Note: the PDK is modified. The flow below ran on ASAP7 with modified .lib files, in which the cells' delays, pin capacitances and power were randomly rescaled. The results are therefore not those of the original ASAP7. The other PDK files (.lef, .gds, wire RC) are unchanged.

### config.mk
export PLATFORM = asap7
export DESIGN_NAME = rrip_req_arbiter_flat
export DESIGN_NICKNAME = d
export VERILOG_FILES = /design/src/rtl/rrip_req_arbiter_if.sv /design/src/rtl/rrip_req_arbiter.sv /design/src/flat_wrapper.sv
export SDC_FILE = /design/constraint.sdc
export NUM_CORES = 1
export LEC_CHECK = 0
export ABC_CLOCK_PERIOD_IN_PS = 330
export BC_NLDM_LIB_FILES = /design/modified/asap7sc7p5t_AO_RVT_FF_nldm_211120.lib /design/modified/asap7sc7p5t_INVBUF_RVT_FF_nldm_220122.lib /design/modified/asap7sc7p5t_OA_RVT_FF_nldm_211120.lib /design/modified/asap7sc7p5t_SIMPLE_RVT_FF_nldm_211120.lib /design/modified/asap7sc7p5t_SEQ_RVT_FF_nldm_220123.lib
export BUFFER_PORTS_ARGS = -buffer_cell BUFx2_ASAP7_75t_R
export CAP_MARGIN = 20
export CORE_MARGIN = 2
export CORE_UTILIZATION = 30
export CORNER = BC
export CTS_CLUSTER_SIZE = 10
export DETAILED_ROUTE_END_ITERATION = 8
export PLACE_DENSITY = 0.59
export SYNTH_ARGS = -nofsm -noshare
export SYNTH_HDL_FRONTEND = slang
export SYNTH_SLANG_ARGS = --single-unit
### constraint.sdc
# times in ps, capacitances in fF
create_clock -name clk -period 330 [get_ports clk]
set_clock_uncertainty 5 [all_clocks]
set_input_delay 66 -clock clk [delete_from_list [all_inputs] [get_ports clk]]
set_output_delay 66 -clock clk [all_outputs]
set_load 2 [all_outputs]
### src/rtl/rrip_req_arbiter_if.sv
// Bundle of the requester-side and engine-side signals of rrip_req_arbiter.
//   slave  : the arbiter's view (takes requests and the engine's victim result,
//            drives grants, responses and the engine command).
//   master : the environment's view (requesters plus the replacement engine).
// Signals:
//   req_valid/req_hit/req_set/req_way : packed per-requester request fields
//   req_ready/resp_valid              : one-hot grant and completion pulses
//   resp_way/resp_timeout             : completion payload, held between pulses
//   eng_*                             : DRRIP engine command and victim result
interface rrip_req_arbiter_if #(
  parameter int NUM_REQ         = 4,
  parameter int SET_INDEX_WIDTH = 7,
  parameter int WAY_BITS        = 4
);
  logic [NUM_REQ-1:0]                 req_valid;
  logic [NUM_REQ-1:0]                 req_hit;
  logic [NUM_REQ*SET_INDEX_WIDTH-1:0] req_set;
  logic [NUM_REQ*WAY_BITS-1:0]        req_way;
  logic [NUM_REQ-1:0]                 req_ready;
  logic [NUM_REQ-1:0]                 resp_valid;
  logic [WAY_BITS-1:0]                resp_way;
  logic                               resp_timeout;
  logic                               eng_valid;
  logic                               eng_hit;
  logic                               eng_miss;
  logic [SET_INDEX_WIDTH-1:0]         eng_set_index;
  logic [WAY_BITS-1:0]                eng_access_way;
  logic                               eng_victim_ready;
  logic [WAY_BITS-1:0]                eng_victim_way;

  modport slave (
    input  req_valid, req_hit, req_set, req_way,
    input  eng_victim_ready, eng_victim_way,
    output req_ready, resp_valid, resp_way, resp_timeout,
    output eng_valid, eng_hit, eng_miss, eng_set_index, eng_access_way
  );

  modport master (
    output req_valid, req_hit, req_set, req_way,
    output eng_victim_ready, eng_victim_way,
    input  req_ready, resp_valid, resp_way, resp_timeout,
    input  eng_valid, eng_hit, eng_miss, eng_set_index, eng_access_way
  );
endinterface

### src/rtl/rrip_req_arbiter.sv
// Round-robin front-end scheduler for the DRRIP replacement engine.
// Grants one of NUM_REQ requesters at a time, drives the engine with a single
// hit pulse or a held miss request, and returns the victim way (or a timeout
// abort) to the winner as a one-cycle one-hot resp_valid pulse.
// Ports:
//   clk, rst : clock, synchronous active-high reset
//   bus      : rrip_req_arbiter_if.slave (requests, responses, engine command)
//   busy     : high whenever a transaction is in flight (state != IDLE)
module rrip_req_arbiter #(
  parameter int NUM_REQ         = 4,
  parameter int SET_INDEX_WIDTH = 7,
  parameter int WAY_BITS        = 4,
  parameter int TIMEOUT_CYCLES  = 64
) (
  input  logic              clk,
  input  logic              rst,
  rrip_req_arbiter_if.slave bus,
  output logic              busy
);
  localparam int PTR_W = (NUM_REQ > 1) ? $clog2(NUM_REQ) : 1;
  localparam int CNT_W = $clog2(TIMEOUT_CYCLES + 1);

  localparam logic [1:0] S_IDLE      = 2'd0;
  localparam logic [1:0] S_ISSUE_HIT = 2'd1;
  localparam logic [1:0] S_WAIT_MISS = 2'd2;
  localparam logic [1:0] S_RESP      = 2'd3;

  localparam logic [CNT_W-1:0] CNT_LAST = CNT_W'(TIMEOUT_CYCLES - 1);

  logic [1:0]                 state;
  logic [PTR_W-1:0]           ptr;
  logic [PTR_W-1:0]           cap_idx;
  logic [SET_INDEX_WIDTH-1:0] cap_set;
  logic [WAY_BITS-1:0]        cap_way;
  logic [CNT_W-1:0]           tmo_cnt;
  logic [WAY_BITS-1:0]        resp_way_r;
  logic                       resp_timeout_r;

  logic                       grant_found;
  logic [PTR_W-1:0]           grant_idx;
  logic [PTR_W-1:0]           scan_idx;

  function automatic logic [PTR_W-1:0] ptr_wrap_inc(input logic [PTR_W-1:0] p);
    if (int'(p) == NUM_REQ - 1) return '0;
    return p + PTR_W'(1);
  endfunction

  // Winner: first valid requester scanning upward from ptr, wrapping.
  always_comb begin
    grant_found = 1'b0;
    grant_idx   = '0;
    scan_idx    = '0;
    for (int off = 0; off < NUM_REQ; off++) begin
      scan_idx = PTR_W'((int'(ptr) + off) % NUM_REQ);
      if (!grant_found && bus.req_valid[scan_idx]) begin
        grant_found = 1'b1;
        grant_idx   = scan_idx;
      end
    end
  end

  // Stage boundary: transaction state and captured request.
  always_ff @(posedge clk) begin
    if (rst) begin
      state          <= S_IDLE;
      ptr            <= '0;
      cap_idx        <= '0;
      cap_set        <= '0;
      cap_way        <= '0;
      tmo_cnt        <= '0;
      resp_way_r     <= '0;
      resp_timeout_r <= 1'b0;
    end else begin
      case (state)
        S_IDLE: begin
          if (grant_found) begin
            cap_idx <= grant_idx;
            cap_set <= bus.req_set[int'(grant_idx)*SET_INDEX_WIDTH +: SET_INDEX_WIDTH];
            cap_way <= bus.req_way[int'(grant_idx)*WAY_BITS +: WAY_BITS];
            ptr     <= ptr_wrap_inc(grant_idx);
            tmo_cnt <= '0;
            state   <= bus.req_hit[grant_idx] ? S_ISSUE_HIT : S_WAIT_MISS;
          end
        end
        S_ISSUE_HIT: begin
          resp_way_r     <= cap_way;
          resp_timeout_r <= 1'b0;
          state          <= S_RESP;
        end
        S_WAIT_MISS: begin
          tmo_cnt <= tmo_cnt + CNT_W'(1);
          // A victim arriving on the last allowed cycle still counts as success.
          if (bus.eng_victim_ready) begin
            resp_way_r     <= bus.eng_victim_way;
            resp_timeout_r <= 1'b0;
            state          <= S_RESP;
          end else if (tmo_cnt == CNT_LAST) begin
            resp_way_r     <= '0;
            resp_timeout_r <= 1'b1;
            state          <= S_RESP;
          end
        end
        S_RESP:  state <= S_IDLE;
        default: state <= S_IDLE;
      endcase
    end
  end

  // Stage boundary: outputs decoded from the current state.
  // RESP plus the following IDLE cycle give the engine a two-cycle
  // eng_valid gap so its once-per-miss PSEL flag can clear.
  always_comb begin
    bus.req_ready      = '0;
    bus.resp_valid     = '0;
    bus.eng_valid      = 1'b0;
    bus.eng_hit        = 1'b0;
    bus.eng_miss       = 1'b0;
    bus.eng_set_index  = '0;
    bus.eng_access_way = '0;
    case (state)
      S_IDLE: begin
        if (grant_found && !rst) bus.req_ready[grant_idx] = 1'b1;
      end
      S_ISSUE_HIT: begin
        bus.eng_valid      = 1'b1;
        bus.eng_hit        = 1'b1;
        bus.eng_set_index  = cap_set;
        bus.eng_access_way = cap_way;
      end
      S_WAIT_MISS: begin
        bus.eng_valid     = !bus.eng_victim_ready;
        bus.eng_miss      = !bus.eng_victim_ready;
        bus.eng_set_index = cap_set;
      end
      S_RESP: begin
        bus.resp_valid[cap_idx] = 1'b1;
      end
      default: ;
    endcase
  end

  assign bus.resp_way     = resp_way_r;
  assign bus.resp_timeout = resp_timeout_r;
  assign busy             = (state != S_IDLE);
endmodule

### src/flat_wrapper.sv
// flat-port wrapper written by rule: the top's interface ports become plain ports
module rrip_req_arbiter_flat 
#(
  parameter int NUM_REQ         = 4,
  parameter int SET_INDEX_WIDTH = 7,
  parameter int WAY_BITS        = 4,
  parameter int TIMEOUT_CYCLES  = 64
)
  (clk, rst, busy, bus_req_valid, bus_req_hit, bus_req_set, bus_req_way, bus_eng_victim_ready, bus_eng_victim_way, bus_req_ready, bus_resp_valid, bus_resp_way, bus_resp_timeout, bus_eng_valid, bus_eng_hit, bus_eng_miss, bus_eng_set_index, bus_eng_access_way);
  rrip_req_arbiter_if #(.NUM_REQ(NUM_REQ), .SET_INDEX_WIDTH(SET_INDEX_WIDTH), .WAY_BITS(WAY_BITS)) bus_i ();
  input  logic clk;
  input  logic rst;
  output logic busy;
  input wire logic [$bits(bus_i.req_valid)-1:0] bus_req_valid;
  input wire logic [$bits(bus_i.req_hit)-1:0] bus_req_hit;
  input wire logic [$bits(bus_i.req_set)-1:0] bus_req_set;
  input wire logic [$bits(bus_i.req_way)-1:0] bus_req_way;
  input wire logic [$bits(bus_i.eng_victim_ready)-1:0] bus_eng_victim_ready;
  input wire logic [$bits(bus_i.eng_victim_way)-1:0] bus_eng_victim_way;
  output wire logic [$bits(bus_i.req_ready)-1:0] bus_req_ready;
  output wire logic [$bits(bus_i.resp_valid)-1:0] bus_resp_valid;
  output wire logic [$bits(bus_i.resp_way)-1:0] bus_resp_way;
  output wire logic [$bits(bus_i.resp_timeout)-1:0] bus_resp_timeout;
  output wire logic [$bits(bus_i.eng_valid)-1:0] bus_eng_valid;
  output wire logic [$bits(bus_i.eng_hit)-1:0] bus_eng_hit;
  output wire logic [$bits(bus_i.eng_miss)-1:0] bus_eng_miss;
  output wire logic [$bits(bus_i.eng_set_index)-1:0] bus_eng_set_index;
  output wire logic [$bits(bus_i.eng_access_way)-1:0] bus_eng_access_way;
  assign bus_i.req_valid = bus_req_valid;
  assign bus_i.req_hit = bus_req_hit;
  assign bus_i.req_set = bus_req_set;
  assign bus_i.req_way = bus_req_way;
  assign bus_i.eng_victim_ready = bus_eng_victim_ready;
  assign bus_i.eng_victim_way = bus_eng_victim_way;
  assign bus_req_ready = bus_i.req_ready;
  assign bus_resp_valid = bus_i.resp_valid;
  assign bus_resp_way = bus_i.resp_way;
  assign bus_resp_timeout = bus_i.resp_timeout;
  assign bus_eng_valid = bus_i.eng_valid;
  assign bus_eng_hit = bus_i.eng_hit;
  assign bus_eng_miss = bus_i.eng_miss;
  assign bus_eng_set_index = bus_i.eng_set_index;
  assign bus_eng_access_way = bus_i.eng_access_way;
  rrip_req_arbiter #(.NUM_REQ(NUM_REQ), .SET_INDEX_WIDTH(SET_INDEX_WIDTH), .WAY_BITS(WAY_BITS), .TIMEOUT_CYCLES(TIMEOUT_CYCLES)) u_core (.clk(clk), .rst(rst), .bus(bus_i), .busy(busy));
endmodule
### asap7_excerpts/config.mk
# From asap7/config.mk (excerpt)
# A value set with ?= is a default, which the design's own settings replace.
export DONT_USE_CELLS          = *x1p*_ASAP7* *xp*_ASAP7*
export DONT_USE_CELLS          += SDF* ICG*
export MIN_ROUTING_LAYER       ?= M2
export MIN_CLK_ROUTING_LAYER   ?= M4
export MAX_ROUTING_LAYER       ?= M7
### asap7_excerpts/tech.lef
# From asap7/lef/asap7_tech_1x_201209.lef (excerpt)
LAYER M1
  TYPE ROUTING ;
  DIRECTION VERTICAL ;
  PITCH 0.036 ;
  WIDTH 0.018 ;
END M1
LAYER M2
  TYPE ROUTING ;
  DIRECTION HORIZONTAL ;
  WIDTH 0.018 ;
  PITCH 0.045 0.036 ;
END M2
LAYER M3
  TYPE ROUTING ;
  DIRECTION VERTICAL ;
  PITCH 0.036 ;
  WIDTH 0.018 ;
END M3
LAYER M4
  TYPE ROUTING ;
  DIRECTION HORIZONTAL ;
  PITCH 0.048 ;
  WIDTH 0.024 ;
END M4
LAYER M5
  TYPE ROUTING ;
  DIRECTION VERTICAL ;
  PITCH 0.048 ;
  WIDTH 0.024 ;
END M5
LAYER M6
  TYPE ROUTING ;
  DIRECTION HORIZONTAL ;
  PITCH 0.064 ;
  WIDTH 0.032 ;
END M6
LAYER M7
  TYPE ROUTING ;
  DIRECTION VERTICAL ;
  PITCH 0.064 ;
  WIDTH 0.032 ;
  TYPE ROUTING ;
  DIRECTION VERTICAL ;
END M7
# From asap7/lef/asap7sc7p5t_28_R_1x_220121a.lef (excerpt)
SITE asap7sc7p5t
  CLASS CORE ;
  SIZE 0.054 BY 0.270 ;
END asap7sc7p5t
### asap7_excerpts/setRC.tcl
# From asap7/setRC.tcl (excerpt)
# Resistance in kohm and capacitance in fF, per um of wire. Final timing uses extracted values instead.
set_layer_rc -layer M2 -resistance 4.62311E-02 -capacitance 1.84542E-01
set_layer_rc -layer M3 -resistance 3.63251E-02 -capacitance 1.53955E-01
set_layer_rc -layer M4 -resistance 2.03083E-02 -capacitance 1.89434E-01
set_layer_rc -layer M5 -resistance 1.93005E-02 -capacitance 1.71593E-01
set_layer_rc -layer M6 -resistance 1.18619E-02 -capacitance 1.76146E-01
set_layer_rc -layer M7 -resistance 1.25311E-02 -capacitance 1.47030E-01
set_wire_rc -signal -resistance 3.23151E-02 -capacitance 1.73323E-01
set_wire_rc -clock -resistance 5.13971E-02 -capacitance 1.44549E-01
### asap7_excerpts/modified/cells.lib
/* Modified .lib (not the original ASAP7 values) */
/* Excerpt of the modified library that the flow read. Cells: for some kinds of gate, the type with
   the most instances after synthesis (run 1). Some cells of the worst setup path after synthesis
   (run 1) are included. Some of that path's arcs have their delay table, with only the index points
   near the path's slews and loads. The other tables are samples, cut to their first index points.
   Units and nominal conditions, the same in each file, are given once. Other cells, attributes and
   tables are omitted. */
/* /design/modified/asap7sc7p5t_AO_RVT_FF_nldm_211120.lib (modified) */
library (asap7sc7p5t_AO_RVT_FF_nldm_211120) {
  delay_model : table_lookup;
  capacitive_load_unit (1,ff);
  leakage_power_unit : "1pW";
  time_unit : "1ps";
  voltage_unit : "1V";
  input_threshold_pct_fall : 50;
  input_threshold_pct_rise : 50;
  nom_voltage : 0.77;
  output_threshold_pct_fall : 50;
  output_threshold_pct_rise : 50;
  slew_lower_threshold_pct_fall : 10;
  slew_lower_threshold_pct_rise : 10;
  slew_upper_threshold_pct_fall : 90;
  slew_upper_threshold_pct_rise : 90;
  lu_table_template (delay_template_7x7_x1) {
    variable_1 : input_net_transition;
    variable_2 : total_output_net_capacitance;
  }
  cell (AO21x1_ASAP7_75t_R) {
    area : 0.08748;
    leakage_power () {
      value : 130.404;
    }
    pin (Y) {
      direction : output;
      function : "(A1 * A2) + (B)";
      timing () {
        related_pin : "A1";
        timing_sense : positive_unate;
        timing_type : combinational;
        cell_rise (delay_template_7x7_x1) {
          index_1 ("5, 10, 20");
          index_2 ("0.72, 1.44, 2.88");
          values ( \
            "13.413, 15.8874, 20.3195", \
            "14.3681, 16.8465, 21.2727", \
            "15.9493, 18.4731, 22.9464" \
          );
        }
      }
    }
    pin (A1) {
      direction : input;
      capacitance : 0.446406;
    }
    pin (A2) {
      direction : input;
      capacitance : 0.456605;
    }
    pin (B) {
      direction : input;
      capacitance : 0.456813;
    }
  }
}
/* /design/modified/asap7sc7p5t_INVBUF_RVT_FF_nldm_220122.lib (modified) */
library (asap7sc7p5t_INVBUF_RVT_FF_nldm_211120) {
  lu_table_template (delay_template_7x7_x1) {
    variable_1 : input_net_transition;
    variable_2 : total_output_net_capacitance;
  }
  cell (BUFx2_ASAP7_75t_R) {
    area : 0.0729;
    leakage_power () {
      value : 115.682;
    }
    pin (Y) {
      direction : output;
      function : "A";
      timing () {
        related_pin : "A";
        timing_sense : positive_unate;
        timing_type : combinational;
        cell_fall (delay_template_7x7_x1) {
          index_1 ("10, 20");
          index_2 ("1.44, 2.88, 5.76");
          values ( \
            "12.778, 14.6583, 17.8766", \
            "15.4348, 17.3225, 20.5431" \
          );
        }
      }
    }
    pin (A) {
      direction : input;
      capacitance : 0.588583;
    }
  }
  cell (INVx1_ASAP7_75t_R) {
    area : 0.04374;
    leakage_power () {
      value : 49.9028;
    }
    pin (Y) {
      direction : output;
      function : "!A";
      timing () {
        related_pin : "A";
        timing_sense : negative_unate;
        timing_type : combinational;
        cell_rise (delay_template_7x7_x1) {
          index_1 ("5, 10, 20");
          index_2 ("0.72, 1.44");
          values ( \
            "4.11845, 5.68443", \
            "5.29046, 7.01793", \
            "6.94907, 9.24368" \
          );
        }
      }
    }
    pin (A) {
      direction : input;
      capacitance : 0.60167;
    }
  }
}
/* /design/modified/asap7sc7p5t_OA_RVT_FF_nldm_211120.lib (modified) */
library (asap7sc7p5t_OA_RVT_FF_nldm_211120) {
  lu_table_template (delay_template_7x7_x1) {
    variable_1 : input_net_transition;
    variable_2 : total_output_net_capacitance;
  }
  cell (OA21x2_ASAP7_75t_R) {
    area : 0.10206;
    leakage_power () {
      value : 207.188;
    }
    pin (Y) {
      direction : output;
      function : "(A1 * B) + (A2 * B)";
      timing () {
        related_pin : "A1";
        timing_sense : positive_unate;
        timing_type : combinational;
        cell_rise (delay_template_7x7_x1) {
          index_1 ("5, 10, 20");
          index_2 ("1.44, 2.88, 5.76");
          values ( \
            "15.4645, 17.9666, 22.2526", \
            "16.9095, 19.4122, 23.6948", \
            "19.68, 22.1569, 26.4308" \
          );
        }
      }
    }
    pin (A1) {
      direction : input;
      capacitance : 0.630724;
    }
    pin (A2) {
      direction : input;
      capacitance : 0.66146;
    }
    pin (B) {
      direction : input;
      capacitance : 0.649047;
    }
  }
}
/* /design/modified/asap7sc7p5t_SIMPLE_RVT_FF_nldm_211120.lib (modified) */
library (asap7sc7p5t_SIMPLE_RVT_FF_nldm_250407) {
  lu_table_template (delay_template_7x7) {
    variable_1 : input_net_transition;
    variable_2 : total_output_net_capacitance;
  }
  power_lut_template (power_template_7x7) {
    variable_1 : input_transition_time;
    variable_2 : total_output_net_capacitance;
  }
  cell (AND2x2_ASAP7_75t_R) {
    area : 0.08748;
    cell_leakage_power : 163.587;
    leakage_power () {
      value : 163.587;
    }
    pin (Y) {
      direction : output;
      function : "(A * B)";
      timing () {
        related_pin : "A";
        timing_sense : positive_unate;
        timing_type : combinational;
        cell_fall (delay_template_7x7) {
          index_1 ("5, 10, 20");
          index_2 ("1.44, 2.88");
          values ( \
            "20.1129, 23.1813", \
            "22.4261, 25.4947", \
            "26.9494, 30.0194" \
          );
        }
      }
      internal_power () {
        related_pin : "B";
        rise_power (power_template_7x7) {
          index_1 ("5, 10, 20");
          index_2 ("1.44, 2.88, 5.76");
          values ( \
            "0.352259, 0.364022, 0.375345", \
            "0.346933, 0.357215, 0.369683", \
            "0.340229, 0.346589, 0.359944" \
          );
        }
      }
    }
    pin (A) {
      direction : input;
      capacitance : 0.508974;
    }
    pin (B) {
      direction : input;
      capacitance : 0.51931;
    }
  }
  cell (AND3x1_ASAP7_75t_R) {
    area : 0.08748;
    pin (Y) {
      direction : output;
      function : "(A * B * C)";
      timing () {
        related_pin : "C";
        timing_sense : positive_unate;
        timing_type : combinational;
        cell_fall (delay_template_7x7) {
          index_1 ("5, 10, 20");
          index_2 ("1.44, 2.88");
          values ( \
            "18.1901, 22.9918", \
            "20.473, 25.2847", \
            "24.4227, 29.2773" \
          );
        }
      }
    }
    pin (A) {
      direction : input;
      capacitance : 0.58799;
    }
    pin (B) {
      direction : input;
      capacitance : 0.551202;
    }
    pin (C) {
      direction : input;
      capacitance : 0.580875;
    }
  }
  cell (NAND2x1_ASAP7_75t_R) {
    area : 0.08748;
    cell_leakage_power : 77.4042;
    leakage_power () {
      value : 77.4042;
    }
    pin (Y) {
      direction : output;
      function : "(!A) + (!B)";
      timing () {
        related_pin : "A";
        timing_sense : negative_unate;
        timing_type : combinational;
        cell_rise (delay_template_7x7) {
          index_1 ("5, 10");
          index_2 ("0.72, 1.44, 2.88");
          values ( \
            "5.81621, 7.3179, 10.237", \
            "7.04549, 8.55615, 11.4951" \
          );
        }
      }
    }
    pin (A) {
      direction : input;
      capacitance : 0.960292;
    }
    pin (B) {
      direction : input;
      capacitance : 0.961689;
    }
  }
  cell (NOR2x1_ASAP7_75t_R) {
    area : 0.08748;
    cell_leakage_power : 53.6713;
    leakage_power () {
      value : 53.6713;
    }
    pin (Y) {
      direction : output;
      function : "(!A * !B)";
      timing () {
        related_pin : "A";
        timing_sense : negative_unate;
        timing_type : combinational;
        cell_rise (delay_template_7x7) {
          index_1 ("5, 10, 20");
          index_2 ("0.72, 1.44, 2.88");
          values ( \
            "6.38392, 8.16131, 11.6376", \
            "7.53061, 9.36473, 12.8585", \
            "9.00791, 11.1947, 15.0768" \
          );
        }
      }
      internal_power () {
        related_pin : "B";
        rise_power (power_template_7x7) {
          index_1 ("5, 10, 20");
          index_2 ("0.72, 1.44");
          values ( \
            "0.553638, 0.566433", \
            "0.539413, 0.550023", \
            "0.536899, 0.542283" \
          );
        }
      }
    }
    pin (A) {
      direction : input;
      capacitance : 0.926024;
    }
    pin (B) {
      direction : input;
      capacitance : 0.938561;
    }
  }
  cell (OR3x1_ASAP7_75t_R) {
    area : 0.08748;
    cell_leakage_power : 88.0961;
    leakage_power () {
      value : 88.0961;
    }
    pin (Y) {
      direction : output;
      function : "(A) + (B) + (C)";
    }
    pin (A) {
      direction : input;
      capacitance : 0.496808;
    }
    pin (B) {
      direction : input;
      capacitance : 0.466022;
    }
    pin (C) {
      direction : input;
      capacitance : 0.491164;
    }
  }
  cell (OR3x2_ASAP7_75t_R) {
    area : 0.10206;
    pin (Y) {
      direction : output;
      function : "(A) + (B) + (C)";
      timing () {
        related_pin : "C";
        timing_sense : positive_unate;
        timing_type : combinational;
        cell_fall (delay_template_7x7) {
          index_1 ("5, 10");
          index_2 ("2.88, 5.76");
          values ( \
            "28.4461, 33.3504", \
            "29.3719, 34.275" \
          );
        }
      }
    }
    pin (A) {
      direction : input;
      capacitance : 0.497474;
    }
    pin (B) {
      direction : input;
      capacitance : 0.465982;
    }
    pin (C) {
      direction : input;
      capacitance : 0.48899;
    }
  }
}
/* /design/modified/asap7sc7p5t_SEQ_RVT_FF_nldm_220123.lib (modified) */
library (asap7sc7p5t_SEQ_RVT_FF_nldm_220123) {
  lu_table_template (delay_template_7x7) {
    variable_1 : input_net_transition;
    variable_2 : total_output_net_capacitance;
  }
  power_lut_template (passive_power_template_7x1) {
    variable_1 : input_transition_time;
  }
  cell (DFFHQNx1_ASAP7_75t_R) {
    area : 0.2916;
    leakage_power () {
      value : 150.698;
    }
    pin (QN) {
      direction : output;
      function : "IQN";
      timing () {
        related_pin : "CLK";
        timing_sense : non_unate;
        timing_type : rising_edge;
        cell_rise (delay_template_7x7) {
          index_1 ("5, 10, 20");
          index_2 ("0.72, 1.44");
          values ( \
            "29.3668, 32.265", \
            "30.7352, 33.5988", \
            "32.9658, 35.8657" \
          );
        }
      }
    }
    pin (CLK) {
      direction : input;
      capacitance : 0.433268;
      internal_power () {
        when : "(!D * !QN)";
        fall_power (passive_power_template_7x1) {
          index_1 ("5, 10");
          values ( \
            "0.58395, 0.579237" \
          );
        }
      }
    }
    pin (D) {
      direction : input;
      capacitance : 0.51572;
    }
    ff (IQN,IQNN) {
      clocked_on : "CLK";
      next_state : "!D";
    }
  }
}
# results with the modified .lib
# == Use of the excerpt's cells after synthesis (run 1) ==
# synth_cell_usage
lib_cell,count,total_area_um2
DFFHQNx1,29,8.456
INVx1,27,1.181
AND2x2,25,2.187
NOR2x1,19,1.662
AND3x1,18,1.575
AO21x1,17,1.487
NAND2x1,15,1.312
OA21x2,14,1.429
BUFx2,11,0.802
OR3x1,7,0.612
OR3x2,1,0.102
other types (18),58,7.625
total,241,28.431

# == Cell delays on the worst setup path before layout (run 1) ==
# OpenSTA, ideal clock, no wires.
# synth_launch
path_type,input to output
input_arrival_ps,66.0
# synth_arcs
lib_cell,pins,edge_in_out,input_transition_ps,fanout,load_fF,cell_delay_ps,out_arrival_ps
OR2x2,A->Y,fall->fall,0.0,2,1.16,15.6,81.6
OR3x2,C->Y,fall->fall,7.6,6,4.11,31.0,112.6
AND3x1,C->Y,fall->fall,17.6,3,1.97,25.3,137.8
BUFx2,A->Y,fall->fall,16.5,10,4.50,18.2,156.0
AND2x2,A->Y,fall->fall,12.3,1,2.00,24.6,180.7
# synth_capture
arrival_ps,180.7
required_time_ps,259.0
slack_ps,78.3

# results with the modified .lib
==> flow_summary.toml, run 1 <==
[outcome]
status = "completed"

[critical_path]
cp_max_fo = 12
arrival_ps = 230
worstSetupStartpointType = "primary input"
endpoint_kind = "output port"
crit_type = "primary input to output port"
r2r-start = "u_core.state[1]$_SDFFE_PP0P_"
cp_data_required_time_ps = 259
cp-startpoint = "bus_req_valid[3]"

[placed_design]
portBuffers = 86
dp_hpwl_um = 670
dpl_worst_slack_ps = 29.9
gp_congestion = 0.554

[cts]
cts_hold_buf = 0
cts_htree_levels = 2
cts_tree = "done"
post_cts_resized = 0
clock_path_buffers = 2
worstSkewPairLatency_ps = 31
numCtsBuffers = 5
path_clk_slew_ps = 16
clock-sinks = 29
cts_root_buf = "BUFx2"
cts_setup_buffers = 0

[min_path]
hold_path_class = "flop to flop"
hold_start = "u_core.tmo_cnt[6]$_SDFFE_PP0P_"

[global_routing]
overflow = 0
track_usage_pct = 5.14
first_global_vias = 2364
grt_pass1_wl_um = 1250
grt_max_degree = 17

[synth]
synthFlopType = "DFFHQNx1"
synthDistinctLibCells = 29
seq_area_frac_synth_pct = 29.7
synthCells = 241
synth-seq-cells = 29
synthTopCellsByCount = "DFFHQNx1 (29), INVx1 (27), AND2x2 (25)"
yosys_warnings = 1
synth_top_area_share_pct = 29.7
async_flop_share_pct = 0
yosysMostFrequentCell = "DFFHQNx1"
synth_area_leaders = "DFFHQNx1 (30%), AND2x2 (7.7%), NOR2x1 (5.8%)"
synthesis.nets = 300
synth.largest_area_cell = "DFFHQNx1"
syn_area_um2 = 28.4
avgSynthCellArea_um2 = 0.118

[sta]
timing.hold.ws_ps = 36.6
maxSlewHeadroom_pct = 76.9
worst_slack_ps = 29.2
worst_pin_slew_ps = 73.9
setup_viol = 0
slew_viol_final = 0
hold_viol = 0
max_freq_mhz = 3320
rsz0062_at_grt = "false"
fin_crit_ps = 301
fin_crit_sh_pct = 91.2
fin_setup_tns_ps = 0

[power_and_ir_drop]
ir_drop_mv = 3.76
total_power_uw = 563
cellLeakagePower_nw = 31.0
power_density_nw_per_um2 = 15300

[cells_and_area]
post-route-util_pct = 40.4
fillers = 507
area_growth_syn_to_layout_pct = 29.7
drive_gt1_share_pct = 49.8
nets = 383
antenna_cells = 0

[route]
vias = 2524
drt_pass1_iterations = 4
via_per_inst = 6.39
wire_per_inst_um = 2.11
ant_nets = 0
wl_um = 833
drt-initial-drc-count = 74
drc = 0

[floorplanning]
core_area_um2 = 91.3
dieArea_um2 = 189
initial_core_util_pct = 31.1
rows = 35
dieWidth_um = 13.7
die_height_um = 13.7
io_pins = 87

[run]
drv_cap = 0
where the power goes:
group | internal [mW] | leakage (nW) | switching [mW]
clock network | 0.0364 | 0.868 | 0.0446
registers | 0.158 | 4.71 | 0.0306
logic | 0.125 | 25.4 | 0.169
registers in the layout, indices dropped and copies added (netlist names):
register                 flops
u_core.ptr                   2
u_core.state                 2
u_core.cap_idx               2
u_core.tmo_cnt               7
u_core.bus.resp_timeout      1
u_core.cap_way               4
u_core.bus.resp_way          4
u_core.cap_set               7
metrics by stage:
stage | std cells | instance area [um^2]
finish | 395 | 36.9
global route | 395 | 36.9
CTS | 395 | 36.9
detailed placement | 387 | 36.0
global placement | 387 | 36.0
floorplan | 241 | 28.4
per-layer routing:
layer  track usage (%)  up-vias  wire, um
M7                   0        -         0
M6                   0        0         0
M5                2.32        0        56
M4                3.98       58       117
M3                8.73      167       342
M2                10.5     1281       316
M1                   -     1018         -
critical path, cell delays in order:
cell,delay (ps)
BUFx2,13
OR2x2,19
OR3x2,32
AND3x1,45
AND2x2,38
BUFx2,14
path summary, 6_finish.rpt:
path | end | slack, ps | cells after the start
max | bus_req_ready[1] | 29 | 6
min | u_core.tmo_cnt[6]$_SDFFE_PP0P_ | 37 | 2
max reg2reg | u_core.cap_set[5]$_SDFFE_PP0P_ | 115 | 4
min reg2reg | u_core.tmo_cnt[6]$_SDFFE_PP0P_ | 37 | 2
cells by family (layout without fill, tap and decap cells):
logic type,after synthesis,after routing,synth area share [%]
and+or+nand+nor,94,94,29.9
AOI/OAI and AO/OA,77,77,32.5
DFF,29,29,29.7
buffers and inverters,41,125,7.85
placed cells by master, fill, tap and decap left out:
master and n:
INVx3 1, OR3x2 1, AO221x1 7, OR3x1 7, AOI221x1 2, AO222x2 4, OA22x2 2, AO21x1 17
OR4x1 4, DFFHQNx1 29, NAND2x1 15, AND2x2 25, INVx1 27, OA211x2 13, AOI21x1 5, OAI21x1 2
OA21x2 14, BUFx3 3, BUFx8 2, BUFx6f 1, AND2x4 3, OAI22x1 1, OR2x2 1, AND3x1 18
AO22x1 7, BUFx2 91, AO32x1 1, NOR2x1 19, AOI211x1 1, OR5x1 1, OA31x2 1
area by class of cell:
cell class | count | area, um^2 | area share [%]
Tap cell | 70 | 2.04 | 5.53
Multi-Input combinational cell | 171 | 17.7 | 48.1
Clock buffer | 8 | 0.860 | 2.33
Inverter | 28 | 1.25 | 3.40
Sequential cell | 29 | 8.46 | 22.9
Timing Repair Buffer | 89 | 6.53 | 17.7
Power figures use the tool's default switching activity.
==> run 2: changes to the inputs <==
--- a/config.mk
+++ b/config.mk
@@ -14,6 +14,7 @@
 export CORNER = BC
 export CTS_CLUSTER_SIZE = 10
 export DETAILED_ROUTE_END_ITERATION = 8
+export MAX_ROUTING_LAYER = M5
 export PLACE_DENSITY = 0.59
 export SYNTH_ARGS = -nofsm -noshare
 export SYNTH_HDL_FRONTEND = slang
# results with the modified .lib
==> flow_summary.toml, run 2 (synthesized netlist as in run 1, its figures left out) <==
[route]
ant_nets = 0
drt_pass1_iterations = 4
drc = 0
wire_per_inst_um = 2.08
vias = 2486
via_per_inst = 6.31
drt-initial-drc-count = 76
wl_um = 821

[sta]
fin_crit_sh_pct = 90.7
setup_viol = 0
maxSlewHeadroom_pct = 77.8
worst_slack_ps = 30.8
hold_viol = 0
fin_setup_tns_ps = 0
worst_pin_slew_ps = 71.0
rsz0062_at_grt = "false"
fin_crit_ps = 299
slew_viol_final = 0
max_freq_mhz = 3340

[placed_design]
dp_hpwl_um = 668
dpl_worst_slack_ps = 30.4
gp_congestion = 0.603
portBuffers = 86

[floorplanning]
core_area_um2 = 91.3
io_pins = 87
dieArea_um2 = 189
rows = 35
initial_core_util_pct = 31.1
die_height_um = 13.7
dieWidth_um = 13.7

[run]
drv_cap = 0

[cells_and_area]
antenna_cells = 0
final_common_cell = "BUFx2"
area_growth_syn_to_layout_pct = 28.9
nets = 383
layout.cells.most_common_list = "BUFx2 (92), DFFHQNx1 (29), INVx1 (27)"
drive_gt1_share_pct = 49.7
post-route-util_pct = 40.1
largest_registers = "u_core.cap_set: 7 flops, u_core.tmo_cnt: 7 flops"

[critical_path]
arrival_ps = 228
cp_max_fo = 12
crit_chain = "BUFx2 > OR2x2 > OR3x2 > AND3x1 > AND2x2 > BUFx2"
r2r-start = "u_core.state[1]$_SDFFE_PP0P_"
endpoint = "bus_req_ready[1]"
cp_common_cell = "BUFx2"
critPathSlowestCell = "AND3x1"
reg2reg_setup_slack_ps = 117
critPathMaxStageDelay_ps = 44
cp-startpoint = "bus_req_valid[3]"
r2r-end = "u_core.cap_set[5]$_SDFFE_PP0P_"
cp_data_required_time_ps = 259
crit_cells = 6
endpoint_kind = "output port"
worstSetupStartpointType = "primary input"
reg2reg_depth = 4
worst_path_dominant_cell_family = "simple AND/OR/NAND/NOR gates"
crit_buf_inv = 2
crit_type = "primary input to output port"

[global_routing]
track_usage_pct = 6.61
busiest_layer = "M2"
grtUsagem2_pct = 10.8
use_m3_pct = 8.45
grt_max_degree = 17
m4_usage_pct = 3.63
grt_pass1_wl_um = 1230
overflow = 0
first_global_vias = 2356

[cts]
clock_path_buffers = 2
cts_htree_levels = 2
path_clk_slew_ps = 16
cts_root_buf = "BUFx2"
post_cts_resized = 0
cts_setup_buffers = 0
worstSkewPairLatency_ps = 30
clock-sinks = 29
cts_hold_buf = 0
numCtsBuffers = 5
cts_tree = "done"

[power_and_ir_drop]
power_density_nw_per_um2 = 14900
ir_drop_mv = 3.38
cellLeakagePower_nw = 30.7

[outcome]
status = "completed"

[min_path]
hold_path_class = "flop to flop"
run 2: cell count changes in the layout (fill, tap and decap cells not counted):
| cell | change |
|---|---|
| BUFx2 | +1 |
| BUFx6f | -1 |
| BUFx8 | -1 |
run 2: cell type report:
type                       count  area, um^2
fill                         487        54.7
multi-input combinational    171        17.7
sequential                    29        8.46
timing repair buffer          89        6.53
tap                           70        2.04
inverter                      28        1.25
clock buffer                   7       0.612
run 2: through the flow:
stage               power (mW)  cells  hold WS [ps]  instance area [um^2]
floorplan                0.429    241          34.1                  28.4
global placement         0.488    387          35.8                  36.0
detailed placement       0.488    387          36.1                  36.0
CTS                      0.552    394          36.9                  36.6
global route             0.575    394          38.6                  36.6
finish                   0.547    394          36.8                  36.6
run 2: layer usage:
layer / part of all wire (%) / wire length, um
M2: 39 / 320
M3: 40 / 328
M4: 13 / 110
M5: 7.4 / 61
M6: 0 / 0
M7: 0 / 0
run 2: how the worst min path moves through the flow:
stage | start | to | slack [ps] | depth (start not counted)
finish | u_core.tmo_cnt[6]$_SDFFE_PP0P_ | u_core.tmo_cnt[6]$_SDFFE_PP0P_ | 37 | 2
floorplan | u_core.tmo_cnt[6]$_SDFFE_PP0P_ | u_core.tmo_cnt[6]$_SDFFE_PP0P_ | 34 | 2
detailed placement | u_core.tmo_cnt[6]$_SDFFE_PP0P_ | u_core.tmo_cnt[6]$_SDFFE_PP0P_ | 36 | 2
CTS | u_core.tmo_cnt[6]$_SDFFE_PP0P_ | u_core.tmo_cnt[6]$_SDFFE_PP0P_ | 37 | 2
global placement | u_core.tmo_cnt[6]$_SDFFE_PP0P_ | u_core.tmo_cnt[6]$_SDFFE_PP0P_ | 36 | 2
global route | u_core.tmo_cnt[6]$_SDFFE_PP0P_ | u_core.tmo_cnt[6]$_SDFFE_PP0P_ | 39 | 2
run 2: worst register-to-register path, stage delays in order (launching register included):
cell,delay (ps)
DFFHQNx1,50
AND2x2,40
AND3x1,44
AND2x4,40
AO222x2,33
run 2: power by group:
| group | switching (mW) | internal [mW] | total (mW) |
|---|---|---|---|
| clock | 0.0414 | 0.0238 | 0.0653 |
| sequential | 0.0309 | 0.158 | 0.189 |
| combinational | 0.168 | 0.125 | 0.293 |
==> run 3: changes to the inputs <==
--- a/config.mk
+++ b/config.mk
@@ -15,7 +15,6 @@
 export CTS_CLUSTER_SIZE = 10
 export DETAILED_ROUTE_END_ITERATION = 8
 export MAX_ROUTING_LAYER = M5
-export PLACE_DENSITY = 0.59
 export SYNTH_ARGS = -nofsm -noshare
 export SYNTH_HDL_FRONTEND = slang
 export SYNTH_SLANG_ARGS = --single-unit
# results with the modified .lib
==> flow_summary.toml, run 3 (synthesized netlist as in run 1, its figures left out) <==
[critical_path]
cp_max_fo = 6
arrival_ps = 205
crit_buf_inv = 2
reg2reg_depth = 6
r2r-start = "u_core.ptr[0]$_SDFFE_PP0P_"
critPathMaxStageDelay_ps = 33
worst_path_dominant_cell_family = "simple AND/OR/NAND/NOR gates"
cp_data_required_time_ps = 259
crit_type = "primary input to output port"
crit_cells = 6
cp_common_cell = "BUFx2"
worstSetupStartpointType = "primary input"
crit_chain = "BUFx2 > OR2x2 > OR3x2 > AND3x1 > AND2x2 > BUFx2"
cp-startpoint = "bus_req_valid[3]"
critPathSlowestCell = "OR3x2"
endpoint_kind = "output port"

[min_path]
worstHoldPathCells = 2
hold_path_class = "flop to flop"
hold_start = "u_core.tmo_cnt[6]$_SDFFE_PP0P_"

[cts]
numCtsBuffers = 5
cts_setup_buffers = 0
post_cts_resized = 0
clock-sinks = 29
path_clk_slew_ps = 15
cts_tree = "done"
cts_hold_buf = 0
cts_htree_levels = 2
cts_root_buf = "BUFx2"
worstSkewPairLatency_ps = 29
clock_path_buffers = 2

[placed_design]
portBuffers = 86
dp_hpwl_um = 662
gp_congestion = 0.607

[global_routing]
grt_pass1_wl_um = 1220
track_usage_pct = 6.51
overflow = 0
first_global_vias = 2360
grt_max_degree = 17

[sta]
rsz0062_at_grt = "false"
fin_crit_ps = 276
fin_crit_sh_pct = 83.6
maxSlewHeadroom_pct = 81.0
timing.hold.ws_ps = 35.5
hold_viol = 0
slew_viol_final = 0
max_freq_mhz = 3620
setup_viol = 0
worst_pin_slew_ps = 60.9
fin_setup_tns_ps = 0

[run]
drv_cap = 0

[power_and_ir_drop]
ir_drop_mv = 3.79
power_density_nw_per_um2 = 14900
cellLeakagePower_nw = 30.7
total_power_uw = 546

[route]
drt-initial-drc-count = 40
wire_per_inst_um = 2.05
vias = 2476
wl_um = 807
ant_nets = 0
drt_pass1_iterations = 4
via_per_inst = 6.28
drc = 0

[floorplanning]
die_height_um = 13.7
rows = 35
core_area_um2 = 91.3
dieWidth_um = 13.7
io_pins = 87
dieArea_um2 = 189
initial_core_util_pct = 31.1

[cells_and_area]
layout.cells.most_common_list = "BUFx2 (92), DFFHQNx1 (29), INVx1 (27)"
nets = 383
antenna_cells = 0
largest_registers = "u_core.cap_set: 7 flops, u_core.tmo_cnt: 7 flops"
final_common_cell = "BUFx2"
drive_gt1_share_pct = 49.7
area_growth_syn_to_layout_pct = 28.9

[outcome]
status = "completed"
## run 3: cell counts in the layout (fill, tap and decap cells not counted)
No cell type changed its count.
## run 3: path summary, 6_finish.rpt
check	slack [ps]	to
min reg2reg	36	u_core.tmo_cnt[6]$_SDFFE_PP0P_
max	54	bus_req_ready[1]
max reg2reg	122	u_core.cap_set[6]$_SDFFE_PP0P_
min	36	u_core.tmo_cnt[6]$_SDFFE_PP0P_
## run 3: power by group
group	switching [mW]	total, mW	internal (mW)
Sequential	0.0310	0.189	0.158
Combinational	0.168	0.294	0.126
Clock	0.0395	0.0633	0.0238
Total	0.238	0.546	0.308
## run 3: metrics by stage
| stage | instance area, um^2 | worst slack [ps] | instances | util [%] |
|---|---|---|---|---|
| floorplan | 28.4 | 78.3 | 241 | - |
| global placement | 36.0 | 55.1 | 387 | 39.4 |
| detailed placement | 36.0 | 54.5 | 387 | 39.4 |
| CTS | 36.6 | 53.8 | 394 | 40.1 |
| global route | 36.6 | 49.7 | 394 | 40.1 |
| finish | 36.6 | 54.0 | 394 | 40.1 |
## run 3: metal layers
layer / wire length [um] / vias up / GRT usage (%)
M7: 0 / - / -
M6: 0 / 0 / -
M5: 53 / 0 / 2.19
M4: 140 / 39 / 4.55
M3: 295 / 172 / 7.77
M2: 317 / 1248 / 10.5
M1: - / 1017 / -
## run 3: cell type report
class	instances	area, um^2
clock buffer	7	0.612
sequential	29	8.46
inverter	28	1.25
timing repair buffer	89	6.53
fill	502	54.7
multi-input combinational	171	17.7
tap	70	2.04
## run 3: worst register-to-register path, stage delays in order, from the launching register on
cell      delay (ps)
DFFHQNx1          44
NAND2x1            8
OA211x2           27
OA22x2            33
AND2x4            35
AO22x1            22
AO222x2           33
